### src/rtl/rf_arb_pkg.sv
// Shared types and helpers for the register-file access arbiter.
package rf_arb_pkg;

    typedef enum logic {
        ST_INIT = 1'b0,
        ST_RUN  = 1'b1
    } arb_state_e;

    localparam int unsigned RF_ADDR_WIDTH = 4;
    localparam int unsigned RF_DEPTH      = 1 << RF_ADDR_WIDTH;

    // Width of a round-robin index over n requesters (at least one bit).
    function automatic int unsigned rr_idx_width(input int unsigned n);
        int unsigned w;
        w = 1;
        while ((32'd1 << w) < n) begin
            w = w + 1;
        end
        return w;
    endfunction

    function automatic int unsigned rf_depth(input int unsigned aw);
        return 32'd1 << aw;
    endfunction

endpackage

### src/rtl/rr_pick2.sv
// Rotating-priority picker: up to two one-hot grants, scanning req from ptr.
module rr_pick2
    import rf_arb_pkg::*;
#(
    parameter int unsigned N  = 4,
    parameter int unsigned IW = rr_idx_width(N)
) (
    input  logic [IW-1:0] ptr,
    input  logic [N-1:0]  req,
    output logic [N-1:0]  gnt0,
    output logic [N-1:0]  gnt1,
    output logic [IW-1:0] idx0,
    output logic [IW-1:0] idx1,
    output logic          vld0,
    output logic          vld1
);

    int unsigned     cand;
    logic [IW-1:0]   cand_idx;

    always_comb begin
        gnt0     = '0;
        gnt1     = '0;
        idx0     = '0;
        idx1     = '0;
        vld0     = 1'b0;
        vld1     = 1'b0;
        cand     = 0;
        cand_idx = '0;
        for (int unsigned k = 0; k < N; k++) begin
            cand = 32'(ptr) + k;
            if (cand >= N) begin
                cand = cand - N;
            end
            cand_idx = IW'(cand);
            if (req[cand_idx]) begin
                if (!vld0) begin
                    vld0           = 1'b1;
                    idx0           = cand_idx;
                    gnt0[cand_idx] = 1'b1;
                end else if (!vld1) begin
                    vld1           = 1'b1;
                    idx1           = cand_idx;
                    gnt1[cand_idx] = 1'b1;
                end
            end
        end
    end

endmodule

### src/rtl/rf_access_arbiter.sv
// Round-robin arbiter sharing a 2R/1W register file; clears the file after reset.
// Optional macro RF_WR_BYPASS_EN forwards same-cycle write data to colliding reads.
module rf_access_arbiter
    import rf_arb_pkg::*;
#(
    parameter int unsigned DATA_WIDTH = 32,
    parameter int unsigned ADDR_WIDTH = 4,
    parameter int unsigned NUM_RD     = 4,
    parameter int unsigned NUM_WR     = 2
) (
    input  logic                           clk,
    input  logic                           reset,
    input  logic [NUM_RD-1:0]              rd_req_valid,
    input  logic [NUM_RD*ADDR_WIDTH-1:0]   rd_req_addr,
    output logic [NUM_RD-1:0]              rd_req_ready,
    output logic [NUM_RD-1:0]              rd_rsp_valid,
    output logic [NUM_RD*DATA_WIDTH-1:0]   rd_rsp_data,
    input  logic [NUM_WR-1:0]              wr_req_valid,
    input  logic [NUM_WR*ADDR_WIDTH-1:0]   wr_req_addr,
    input  logic [NUM_WR*DATA_WIDTH-1:0]   wr_req_data,
    output logic [NUM_WR-1:0]              wr_req_ready,
    output logic                           init_done,
    output logic                           rf_rd_req_0,
    output logic                           rf_rd_req_1,
    output logic [ADDR_WIDTH-1:0]          rf_rd_addr_0,
    output logic [ADDR_WIDTH-1:0]          rf_rd_addr_1,
    input  logic [DATA_WIDTH-1:0]          rf_rd_data_0,
    input  logic [DATA_WIDTH-1:0]          rf_rd_data_1,
    output logic                           rf_wr_req_0,
    output logic [ADDR_WIDTH-1:0]          rf_wr_addr_0,
    output logic [DATA_WIDTH-1:0]          rf_wr_data_0
);

    localparam int unsigned           RD_IW     = rr_idx_width(NUM_RD);
    localparam int unsigned           WR_IW     = rr_idx_width(NUM_WR);
    localparam int unsigned           DEPTH     = rf_depth(ADDR_WIDTH);
    localparam logic [ADDR_WIDTH-1:0] LAST_ADDR = ADDR_WIDTH'(DEPTH - 1);

    arb_state_e             state_q, state_d;
    logic [ADDR_WIDTH-1:0]  sweep_cnt_q, sweep_cnt_d;
    logic                   init_done_q, init_done_d;
    logic [RD_IW-1:0]       rd_ptr_q, rd_ptr_d;
    logic [WR_IW-1:0]       wr_ptr_q, wr_ptr_d;
    logic [NUM_RD-1:0]      rsp_vld_q, rsp_vld_d;
    logic [NUM_RD-1:0]      rsp_port_q, rsp_port_d;

    logic                   run;
    logic [NUM_RD-1:0]      rd_gnt0, rd_gnt1;
    logic [RD_IW-1:0]       rd_idx0, rd_idx1;
    logic                   rd_vld0, rd_vld1;
    logic [NUM_WR-1:0]      wr_gnt0;
    logic [WR_IW-1:0]       wr_idx0;
    logic                   wr_vld0;
    logic [NUM_WR-1:0]      wr_gnt1_unused;
    logic [WR_IW-1:0]       wr_idx1_unused;
    logic                   wr_vld1_unused;
    logic [DATA_WIDTH-1:0]  port0_data, port1_data;

    assign run = (state_q == ST_RUN);

    rr_pick2 #(
        .N  (NUM_RD),
        .IW (RD_IW)
    ) u_rd_pick (
        .ptr  (rd_ptr_q),
        .req  (rd_req_valid),
        .gnt0 (rd_gnt0),
        .gnt1 (rd_gnt1),
        .idx0 (rd_idx0),
        .idx1 (rd_idx1),
        .vld0 (rd_vld0),
        .vld1 (rd_vld1)
    );

    rr_pick2 #(
        .N  (NUM_WR),
        .IW (WR_IW)
    ) u_wr_pick (
        .ptr  (wr_ptr_q),
        .req  (wr_req_valid),
        .gnt0 (wr_gnt0),
        .gnt1 (wr_gnt1_unused),
        .idx0 (wr_idx0),
        .idx1 (wr_idx1_unused),
        .vld0 (wr_vld0),
        .vld1 (wr_vld1_unused)
    );

    // Read grants, register-file read ports and the response steering map.
    always_comb begin
        rd_req_ready = '0;
        rf_rd_req_0  = 1'b0;
        rf_rd_req_1  = 1'b0;
        rf_rd_addr_0 = '0;
        rf_rd_addr_1 = '0;
        rsp_vld_d    = '0;
        rsp_port_d   = '0;
        rd_ptr_d     = rd_ptr_q;
        if (run) begin
            rd_req_ready = rd_gnt0 | rd_gnt1;
            rf_rd_req_0  = rd_vld0;
            rf_rd_req_1  = rd_vld1;
            rsp_vld_d    = rd_gnt0 | rd_gnt1;
            rsp_port_d   = rd_gnt1;
            for (int unsigned i = 0; i < NUM_RD; i++) begin
                if (rd_gnt0[i]) begin
                    rf_rd_addr_0 = rd_req_addr[i*ADDR_WIDTH +: ADDR_WIDTH];
                end
                if (rd_gnt1[i]) begin
                    rf_rd_addr_1 = rd_req_addr[i*ADDR_WIDTH +: ADDR_WIDTH];
                end
            end
            if (rd_vld1) begin
                rd_ptr_d = (rd_idx1 == RD_IW'(NUM_RD - 1)) ? '0 : rd_idx1 + 1'b1;
            end else if (rd_vld0) begin
                rd_ptr_d = (rd_idx0 == RD_IW'(NUM_RD - 1)) ? '0 : rd_idx0 + 1'b1;
            end
        end
    end

    // Write port: the clear sweep owns it in INIT, the write arbiter in RUN.
    always_comb begin
        state_d      = state_q;
        sweep_cnt_d  = sweep_cnt_q;
        init_done_d  = init_done_q;
        wr_ptr_d     = wr_ptr_q;
        wr_req_ready = '0;
        rf_wr_req_0  = 1'b0;
        rf_wr_addr_0 = '0;
        rf_wr_data_0 = '0;
        if (state_q == ST_INIT) begin
            // The reset term keeps the sweep write quiet while reset is held.
            rf_wr_req_0  = ~reset;
            rf_wr_addr_0 = sweep_cnt_q;
            sweep_cnt_d  = sweep_cnt_q + 1'b1;
            if (sweep_cnt_q == LAST_ADDR) begin
                state_d     = ST_RUN;
                init_done_d = 1'b1;
            end
        end else begin
            wr_req_ready = wr_gnt0;
            rf_wr_req_0  = wr_vld0;
            for (int unsigned j = 0; j < NUM_WR; j++) begin
                if (wr_gnt0[j]) begin
                    rf_wr_addr_0 = wr_req_addr[j*ADDR_WIDTH +: ADDR_WIDTH];
                    rf_wr_data_0 = wr_req_data[j*DATA_WIDTH +: DATA_WIDTH];
                end
            end
            if (wr_vld0) begin
                wr_ptr_d = (wr_idx0 == WR_IW'(NUM_WR - 1)) ? '0 : wr_idx0 + 1'b1;
            end
        end
    end

    always_ff @(posedge clk or posedge reset) begin
        if (reset) begin
            state_q     <= ST_INIT;
            sweep_cnt_q <= '0;
            init_done_q <= 1'b0;
            rd_ptr_q    <= '0;
            wr_ptr_q    <= '0;
            rsp_vld_q   <= '0;
            rsp_port_q  <= '0;
        end else begin
            state_q     <= state_d;
            sweep_cnt_q <= sweep_cnt_d;
            init_done_q <= init_done_d;
            rd_ptr_q    <= rd_ptr_d;
            wr_ptr_q    <= wr_ptr_d;
            rsp_vld_q   <= rsp_vld_d;
            rsp_port_q  <= rsp_port_d;
        end
    end

`ifdef RF_WR_BYPASS_EN
    logic [1:0]            byp_hit_q, byp_hit_d;
    logic [DATA_WIDTH-1:0] byp_data0_q, byp_data0_d;
    logic [DATA_WIDTH-1:0] byp_data1_q, byp_data1_d;

    always_comb begin
        byp_hit_d[0] = rf_rd_req_0 & rf_wr_req_0 & (rf_rd_addr_0 == rf_wr_addr_0);
        byp_hit_d[1] = rf_rd_req_1 & rf_wr_req_0 & (rf_rd_addr_1 == rf_wr_addr_0);
        byp_data0_d  = rf_wr_data_0;
        byp_data1_d  = rf_wr_data_0;
    end

    always_ff @(posedge clk or posedge reset) begin
        if (reset) begin
            byp_hit_q   <= '0;
            byp_data0_q <= '0;
            byp_data1_q <= '0;
        end else begin
            byp_hit_q   <= byp_hit_d;
            byp_data0_q <= byp_data0_d;
            byp_data1_q <= byp_data1_d;
        end
    end

    assign port0_data = byp_hit_q[0] ? byp_data0_q : rf_rd_data_0;
    assign port1_data = byp_hit_q[1] ? byp_data1_q : rf_rd_data_1;
`else
    assign port0_data = rf_rd_data_0;
    assign port1_data = rf_rd_data_1;
`endif

    always_comb begin
        rd_rsp_data = '0;
        for (int unsigned i = 0; i < NUM_RD; i++) begin
            if (rsp_vld_q[i]) begin
                rd_rsp_data[i*DATA_WIDTH +: DATA_WIDTH] = rsp_port_q[i] ? port1_data : port0_data;
            end
        end
    end

    assign rd_rsp_valid = rsp_vld_q;
    assign init_done    = init_done_q;

endmodule

### config.mk
export PLATFORM = ihp-sg13g2
export DESIGN_NAME = rf_access_arbiter
export DESIGN_NICKNAME = d
export VERILOG_FILES = /design/src/rtl/rf_arb_pkg.sv /design/src/rtl/rr_pick2.sv /design/src/rtl/rf_access_arbiter.sv
export SDC_FILE = /design/constraint.sdc
export NUM_CORES = 1
export LEC_CHECK = 0
export BUFFER_PORTS_ARGS = -buffer_cell sg13g2_buf_2
export CAP_MARGIN = 20
export CORE_MARGIN = 25
export CORE_UTILIZATION = 44
export CTS_BUF_LIST = sg13g2_buf_8
export DETAILED_ROUTE_END_ITERATION = 8
export PLACE_DENSITY = 0.84
export SLEW_MARGIN = 40
export SYNTH_ARGS = -nofsm -noshare
export SYNTH_HDL_FRONTEND = slang
export SYNTH_SLANG_ARGS = --single-unit
### constraint.sdc
create_clock -name clk -period 1.3 [get_ports clk]
set_input_delay 0.26 -clock clk [delete_from_list [all_inputs] [get_ports clk]]
set_output_delay 0.26 -clock clk [all_outputs]
set_load 0.01 [all_outputs]
==> impl_metrics.csv, run 1 <==
group,metric,value,unit
clocking,cts_made_buffers,5,
worst_setup_path,worst_setup_ep,"rf_rd_addr_1[1]",
clocking,tritoncts,"built",
worst_setup_path,nature_of_the_critical_path_startpoint,"flip-flop",
pwr,totalPowerFinal,0.00448,W
synthesis,synthesized_instance_count,543,
pwr,total_power_per_unit_cell_area,402,nW/um2
layout,drive_above_1_share,0.434,
detailed_routing,post_drt_wl_per_cell,30.5,um
detailed_routing,routed_via_density,5.57,
run_status,run_status,"finished with violations",
sta,hold_slack,290,ps
detailed_routing,drc,0,
worst_setup_path,crit_path_end_kind,"primary output",
clocking,clockBufferDepth,2,
synthesis,number_of_nets_produced_by_synthesis,703,
global_routing,wire_length_of_the_first_global_routing_pass,42600,um
clocking,clkLatencyLatePin,140,ps
detailed_routing,firstDrtPassIters,4,
floorplanning,ioPinCount,346,
layout,layout-area-overhead-vs-synth,63.7,%
global_routing,initial_antenna_violation_count,0,
floorplanning,std_cell_rows,32,
pwr,power.combinational.fraction,0.701,
detailed_routing,num_vias,5492,
floorplanning,core,15000,um2
run_status,violations_in_the_final_reports,"setup timing",
sta,grt_setup_unrepaired,"yes",
clocking,clk_root_buffer_cell,"sg13g2_buf_8",
detailed_routing,drt.antenna.violating_nets,0,
clocking,worst_setup_hold_path_clk_slew,20,ps
synthesis,ys_seq_elements,17,
worst_setup_path,worstReg2RegStart,"rd_ptr_q[0]",
sta,postLayoutSetupSlackWorst,-254,ps
layout,ff_latch_area,842,um2
detailed_routing,metal4_wirelength,1300,um
worst_hold_path,hold_class,"reg2reg",
detailed_routing,metal2Wirelength,15400,um
global_routing,gr-total-overflow,0,
layout,n_antenna_cell,0,
clocking,htree_levels,2,
sta,hold_violations,0,
layout,finalNetCount,1145,
flow_run,max_cap_violations,0,
synthesis,yosys_warnings,1,
detailed_routing,totalWireLength,30100,um
worst_setup_path,critical_path_class,"reg2out",
worst_setup_path,critPathSlowestCell,"sg13g2_dfrbpq_2",
floorplanning,die_w,174,um
worst_setup_path,worst_setup_path_startpoint,"rd_ptr_q[0]",
placed_design,numPortBuffers,345,
sta,fin_crit_sh,1.20,
detailed_routing,initialDrtViolationCount,453,
placed_design,gpl.final_weighted_congestion,0.658,
placed_design,post-dp-hpwl,25600,um
sta,timing_worst_slew_pin_value,271,ps
synthesis,synth_seq_area_share,0.122,
worst_setup_path,data_arrival_time_at_the_worst_slack_endpoint,1290,ps
floorplanning,num_tap_cells,0,
sta,final.min_clock_period,1550,ps
clocking,clock-sinks,17,
worst_setup_path,critPathMaxFanout,6,
global_routing,grt_pass1_vias,5485,
sta,clock.fmax,644,MHz
synthesis,netlist_area,6800,um2
floorplanning,fp.dieH,174,um
global_routing,grt_start_max_net_pins,9,
pwr,peakVddDrop,5.70,mV
sta,timing_max_transition_violations_final,0,
sta,timing.slew.headroom,0.892,
layout,filler_cell_count,719,
sta,worst_clock_skew,2.26,ps
worst_setup_path,data_required_time_at_the_worst_endpoint,1040,ps
worst_setup_path,rr_worst_depth,13,
floorplanning,initial_utilization,0.454,
pwr,power.switching,0.00172,W
pwr,p_leak,344,nW
worst_setup_path,timing.rr.end,"rsp_port_q[1]",
layout,multi_input_logic_area,5270,um2
detailed_routing,wl_metal3,13400,um
global_routing,grtUsageTotal,0.125,
worst_setup_path,timing.critical_path.slowest_cell_delay,210,ps
pwr,switching_share,0.383,
floorplanning,fp.dieArea,30400,um2
sta,finalSetupViolations,12,
pwr,p_int,0.00276,W
pwr,clockPowerShare,0.097,
synthesis,post_synth.cell_area_avg,12.5,um2
worst_setup_path,path_common_cell,"sg13g2_o21ai_1",
pwr,share_seq_of_total_power,0.202,
worst_setup_path,crit_path_cell_trace,"or2_1 -> o21ai_1 -> a221oi_1 -> buf_1 -> nor2_2 -> a22oi_1 -> o21ai_1 -> buf_2",
sta,max_fanout_violation_count,0,
synthesis,netlist-cell-type-count,29,
sta,setup_tns,-2210,ps
worst_setup_path,regToRegSetupSlack,-150,ps
[cell families after synthesis]
| kind of cell | synth area share |
|---|---|
| and+or+nand+nor | 0.262 |
| muxes | 0.342 |
| buffers and inverters | 0.112 |
| AOI/OAI and AO/OA | 0.149 |
| DFF | 0.122 |
| xor gates and xnor gates | 0.0128 |
[worst max-delay path: cells and delay by family, from the launching register on]
family                 cells  cell delay (ps)
buffers and inverters      2              220
DFF                        1              210
and+or+nand+nor            2              240
AOI/OAI and AO/OA          4              480
[cells in the final DEF (no fill, tap or decap), drive strengths merged]
cell      n
xnor2     6
or2       6
nand3     3
inv      50
mux2    128
nor3     10
a221oi    8
a22oi    46
nor2     19
a21oi    20
nor4      2
o21ai    21
nand2    16
and2    135
buf     491
dfrbpq   17
nand4     1
nand2b    7
[sequential cells by signal, summed over array words and instances, names as in the netlist]
name and count:
init_done 1, rd_ptr_q 2, rd_rsp_valid 4, rsp_port_q 4
run 1, sweep_cnt_q 4, wr_ptr_q 1
[stage by stage]
stage / worst slack, ps / utilization / cell area [um2] / cells
floorplan: 46.3 / - / 6800 / 543
global placement: -123 / 0.708 / 10600 / 957
detailed placement: -184 / 0.708 / 10600 / 957
CTS: -168 / 0.737 / 11000 / 986
global route: -343 / 0.743 / 11100 / 986
finish: -254 / 0.743 / 11100 / 986
[how the worst min path moves through the flow]
stage                         startpoint             end  slack [ps]  depth (start not counted)
final                          init_done       init_done         290                          2
after global routing      sweep_cnt_q[1]  sweep_cnt_q[1]         320                          1
after CTS                 sweep_cnt_q[0]  sweep_cnt_q[0]         300                          1
after detailed placement       init_done       init_done         280                          2
after global placement         init_done       init_done         270                          2
after floorplan                 wr_ptr_q        wr_ptr_q         270                          1
[synthesized netlist by cell type]
library cell	n	area, um2
sg13g2_buf_4	2	29.0
sg13g2_nand4_1	1	10.9
sg13g2_and2_1	135	1220
sg13g2_buf_16	2	90.7
sg13g2_buf_8	2	47.2
sg13g2_or2_1	5	45.4
sg13g2_nor4_2	1	21.8
sg13g2_xnor2_1	6	87.1
sg13g2_buf_2	4	36.3
sg13g2_a221oi_1	8	116
sg13g2_inv_2	3	21.8
sg13g2_nand2_1	16	116
sg13g2_o21ai_1	21	191
sg13g2_nand2b_1	6	54.4
sg13g2_buf_1	41	298
sg13g2_nand2b_2	1	14.5
sg13g2_mux2_1	128	2320
sg13g2_a21oi_1	15	136
sg13g2_nor2_1	17	123
sg13g2_dfrbpq_1	17	833
sg13g2_nor2_2	2	21.8
sg13g2_a22oi_1	46	499
sg13g2_inv_1	44	240
sg13g2_or2_2	1	10.9
sg13g2_nor3_2	1	16.3
sg13g2_nor3_1	9	81.6
sg13g2_nand3_1	3	27.2
sg13g2_a21oi_2	5	72.6
sg13g2_nor4_1	1	10.9
[cell type report]
type	count	area share
Multi-Input combinational cell	428	0.474
Timing Repair Buffer	486	0.415
Sequential cell	17	0.0756
Inverter	47	0.0235
Clock buffer	5	0.0106
Clock inverter	3	0.00147
[power groups by stage]
stage          registers, W  logic, W  clock network, W
2_1_floorplan      0.000814   0.00162                 0
3_3_place_gp       0.000904   0.00291                 0
3_5_place_dp       0.000908   0.00296                 0
4_1_cts            0.000910   0.00306          0.000442
5_1_grt            0.000921   0.00336          0.000467
6_report           0.000905   0.00314          0.000434
[metal layers]
| metal | share of wire | vias to the layer above | global-route usage |
|---|---|---|---|
| Metal1 | - | 2754 | - |
| Metal2 | 0.51 | 2516 | 0.310 |
| Metal3 | 0.44 | 222 | 0.197 |
| Metal4 | 0.043 | 0 | 0.00379 |
| Metal5 | 0 | - | 0 |
[what timing repair did]
item	CTS	global route
endpoints found under the setup margin	49	69
pin swaps	21	13
hold buffers	0	0
resized for setup	23	19
setup buffers	21	7
No activity file was read; power rests on OpenSTA's default activity.
==> run 2, diff against run 1 <==
Settings changed: CORE_UTILIZATION 44 to 46, CTS_CLUSTER_SIZE set to 4, SYNTH_HIERARCHICAL set to 1.
==> run 2 against run 1 <==
  * The run still ends with setup timing unresolved
  * Sequential cell count did not move
  * Register-to-register slack got worse by 200 ps
  * First-iteration DRC count up 37%
  * Sequential power increased by 15%
  * Largest power group unchanged
  * Critical path depth stayed put
  * Via count grew 12%
  * Synthesized area up 14%
  * Core utilization rose by 1.3 points
==> impl_metrics.csv, run 2 <==
group,metric,value,unit
run_status,run_status,"finished with violations",
run_status,violations_in_the_final_reports,"setup timing",
placed_design,placement.cell_area,11100,um2
layout,commonest_non_fill_non_tap_cell_in_the_layout,"sg13g2_buf_2",
synthesis,post_synth.cell_area_avg,12.4,um2
worst_setup_path,timing.critical_path.slowest_cell_delay,220,ps
worst_setup_path,path_common_cell,"sg13g2_o21ai_1",
clocking,worst_setup_hold_path_clk_slew,20,ps
synthesis,number_of_nets_produced_by_synthesis,781,
clocking,tritoncts,"built",
sta,timing_max_transition_violations_final,0,
worst_setup_path,nature_of_the_critical_path_startpoint,"flip-flop",
detailed_routing,num_vias,6131,
placed_design,post-dp-hpwl,27200,um
detailed_routing,drc,0,
sta,finalSetupViolations,49,
pwr,p_leak,366,nW
sta,worst_clock_skew,3.17,ps
worst_setup_path,critPathSlowestCell,"sg13g2_dfrbpq_2",
floorplanning,initial_utilization,0.481,
layout,layout-area-overhead-vs-synth,57.3,%
global_routing,grt_start_max_net_pins,9,
detailed_routing,routed_via_density,5.68,
worst_setup_path,crit_path_cell_trace,"or2_1 -> o21ai_1 -> nand2_1 -> a21oi_2 -> nor2b_2 -> a221oi_1 -> o21ai_1 -> buf_2",
worst_hold_path,hold_path_end,"sweep_cnt_q[3]",
sta,clock.fmax,592,MHz
layout,ff_latch_area,846,um2
worst_setup_path,data_required_time_at_the_worst_endpoint,1040,ps
sta,timing_worst_slew_pin_value,236,ps
layout,n_antenna_cell,0,
detailed_routing,initialDrtViolationCount,619,
layout,finalNetCount,1239,
placed_design,dpl_worst_slack,-236,ps
floorplanning,fp.dieH,180,um
clocking,cts-hold-fix-buffers,0,
worst_hold_path,hold_class,"reg2reg",
worst_setup_path,worstReg2RegStart,"rd_ptr_q[0]",
clocking,clkLatencyLatePin,140,ps
floorplanning,die_w,180,um
sta,grt_setup_unrepaired,"yes",
worst_setup_path,regToRegSetupSlack,-350,ps
floorplanning,num_tap_cells,0,
global_routing,wire_length_of_the_first_global_routing_pass,44500,um
layout,drive_above_1_share,0.456,
clocking,clk_root_buffer_cell,"sg13g2_buf_8",
global_routing,gr-total-overflow,0,
worst_hold_path,hold_depth,1,
clocking,clockBufferDepth,2,
worst_hold_path,beginning_of_the_worst_hold_path,"sweep_cnt_q[3]",
floorplanning,core,16000,um2
detailed_routing,post_drt_wl_per_cell,31.3,um
worst_setup_path,data_arrival_time_at_the_worst_slack_endpoint,1430,ps
pwr,peakVddDrop,8.22,mV
layout,utilization_after_layout,0.756,
sta,hold_violations,0,
placed_design,numPortBuffers,345,
sta,max_fanout_violation_count,0,
pwr,total_power_per_unit_cell_area,545,nW/um2
worst_setup_path,timing.rr.end,"rsp_port_q[1]",
sta,fin_crit_sh,1.30,
synthesis,synthesized_instance_count,621,
sta,timing.slew.headroom,0.906,
clocking,htree_levels,2,
floorplanning,fp.dieArea,32200,um2
worst_setup_path,critPathMaxFanout,7,
sta,final.min_clock_period,1690,ps
layout,commonest_non_fill_non_tap_cells_in_the_layout,"sg13g2_buf_2, sg13g2_and2_1, sg13g2_mux2_1",
worst_setup_path,critical_path_class,"reg2out",
sta,setup_tns,-5040,ps
flow_run,max_cap_violations,0,
floorplanning,std_cell_rows,33,
global_routing,initial_antenna_violation_count,0,
sta,postLayoutSetupSlackWorst,-390,ps
placed_design,gpl.final_weighted_congestion,0.635,
worst_setup_path,crit_path_end_kind,"primary output",
detailed_routing,totalWireLength,33800,um
synthesis,yosys_warnings,5,
layout,filler_cell_count,719,
clocking,cts_made_buffers,5,
detailed_routing,firstDrtPassIters,5,
worst_setup_path,rr_worst_depth,14,
detailed_routing,drt.antenna.violating_nets,0,
global_routing,grt_pass1_vias,5908,
clocking,clock-sinks,17,
synthesis,netlist_area,7720,um2
floorplanning,ioPinCount,346,
layout,multi_input_logic_area,5920,um2
global_routing,grtUsageTotal,0.124,
layout,design_area,12100,um2
pwr,totalPowerFinal,0.00662,W
[run 2: cell type report]
type / instances / area share
inverter: 52 / 0.0239
multi-input combinational: 495 / 0.488
sequential: 17 / 0.0697
clock buffer: 5 / 0.00972
timing repair buffer: 508 / 0.408
clock inverter: 3 / 0.00135
[run 2: per-layer routing]
metal	track usage	vias to the layer above	wire (um)
Metal2	0.298	2798	16100
Metal4	0.00737	7	2280
Metal1	-	2993	-
Metal5	0	-	26
Metal3	0.204	333	15400
[run 2: stage by stage]
step                      hold WS, ps  std cells
final                             317       1080
after global routing              327       1080
after CTS                         282       1071
after detailed placement          282       1043
after global placement            277       1041
after floorplan                   269        621
[run 2: worst max path at each step]
stage	from	endpoint	slack [ps]	depth (start not counted)
2_1_floorplan	rd_req_valid[3]	rf_rd_addr_0[0]	-110	7
3_3_place_gp	rd_req_valid[3]	rf_rd_addr_1[2]	-180	10
3_5_place_dp	rd_req_valid[2]	rf_rd_addr_1[3]	-240	9
4_1_cts	rd_ptr_q[1]	rf_rd_addr_1[3]	-220	10
5_1_grt	rd_ptr_q[0]	rf_rd_addr_1[1]	-460	8
6_report	rd_ptr_q[0]	rf_rd_addr_1[1]	-390	8
[run 2: power breakdown]
| part | switching (W) | internal, W |
|---|---|---|
| logic | 0.00246 | 0.00268 |
| clock network | 0.000150 | 0.000290 |
| registers | 0.000176 | 0.000865 |
| total | 0.00279 | 0.00383 |
[run 2: timing repair]
item                                    in CTS  in global routing
pin swaps                                   27                 45
endpoints found under the setup margin      56                106
resized for setup                           48                 91
setup buffers                               21                 20
[run 2: critical path, delay by kind of cell (launching register included)]
family,cells,cell delay (ps)
AOI/OAI and AO/OA,4,540
buffers and inverters,1,130
DFF,1,220
and+or+nand+nor,3,400
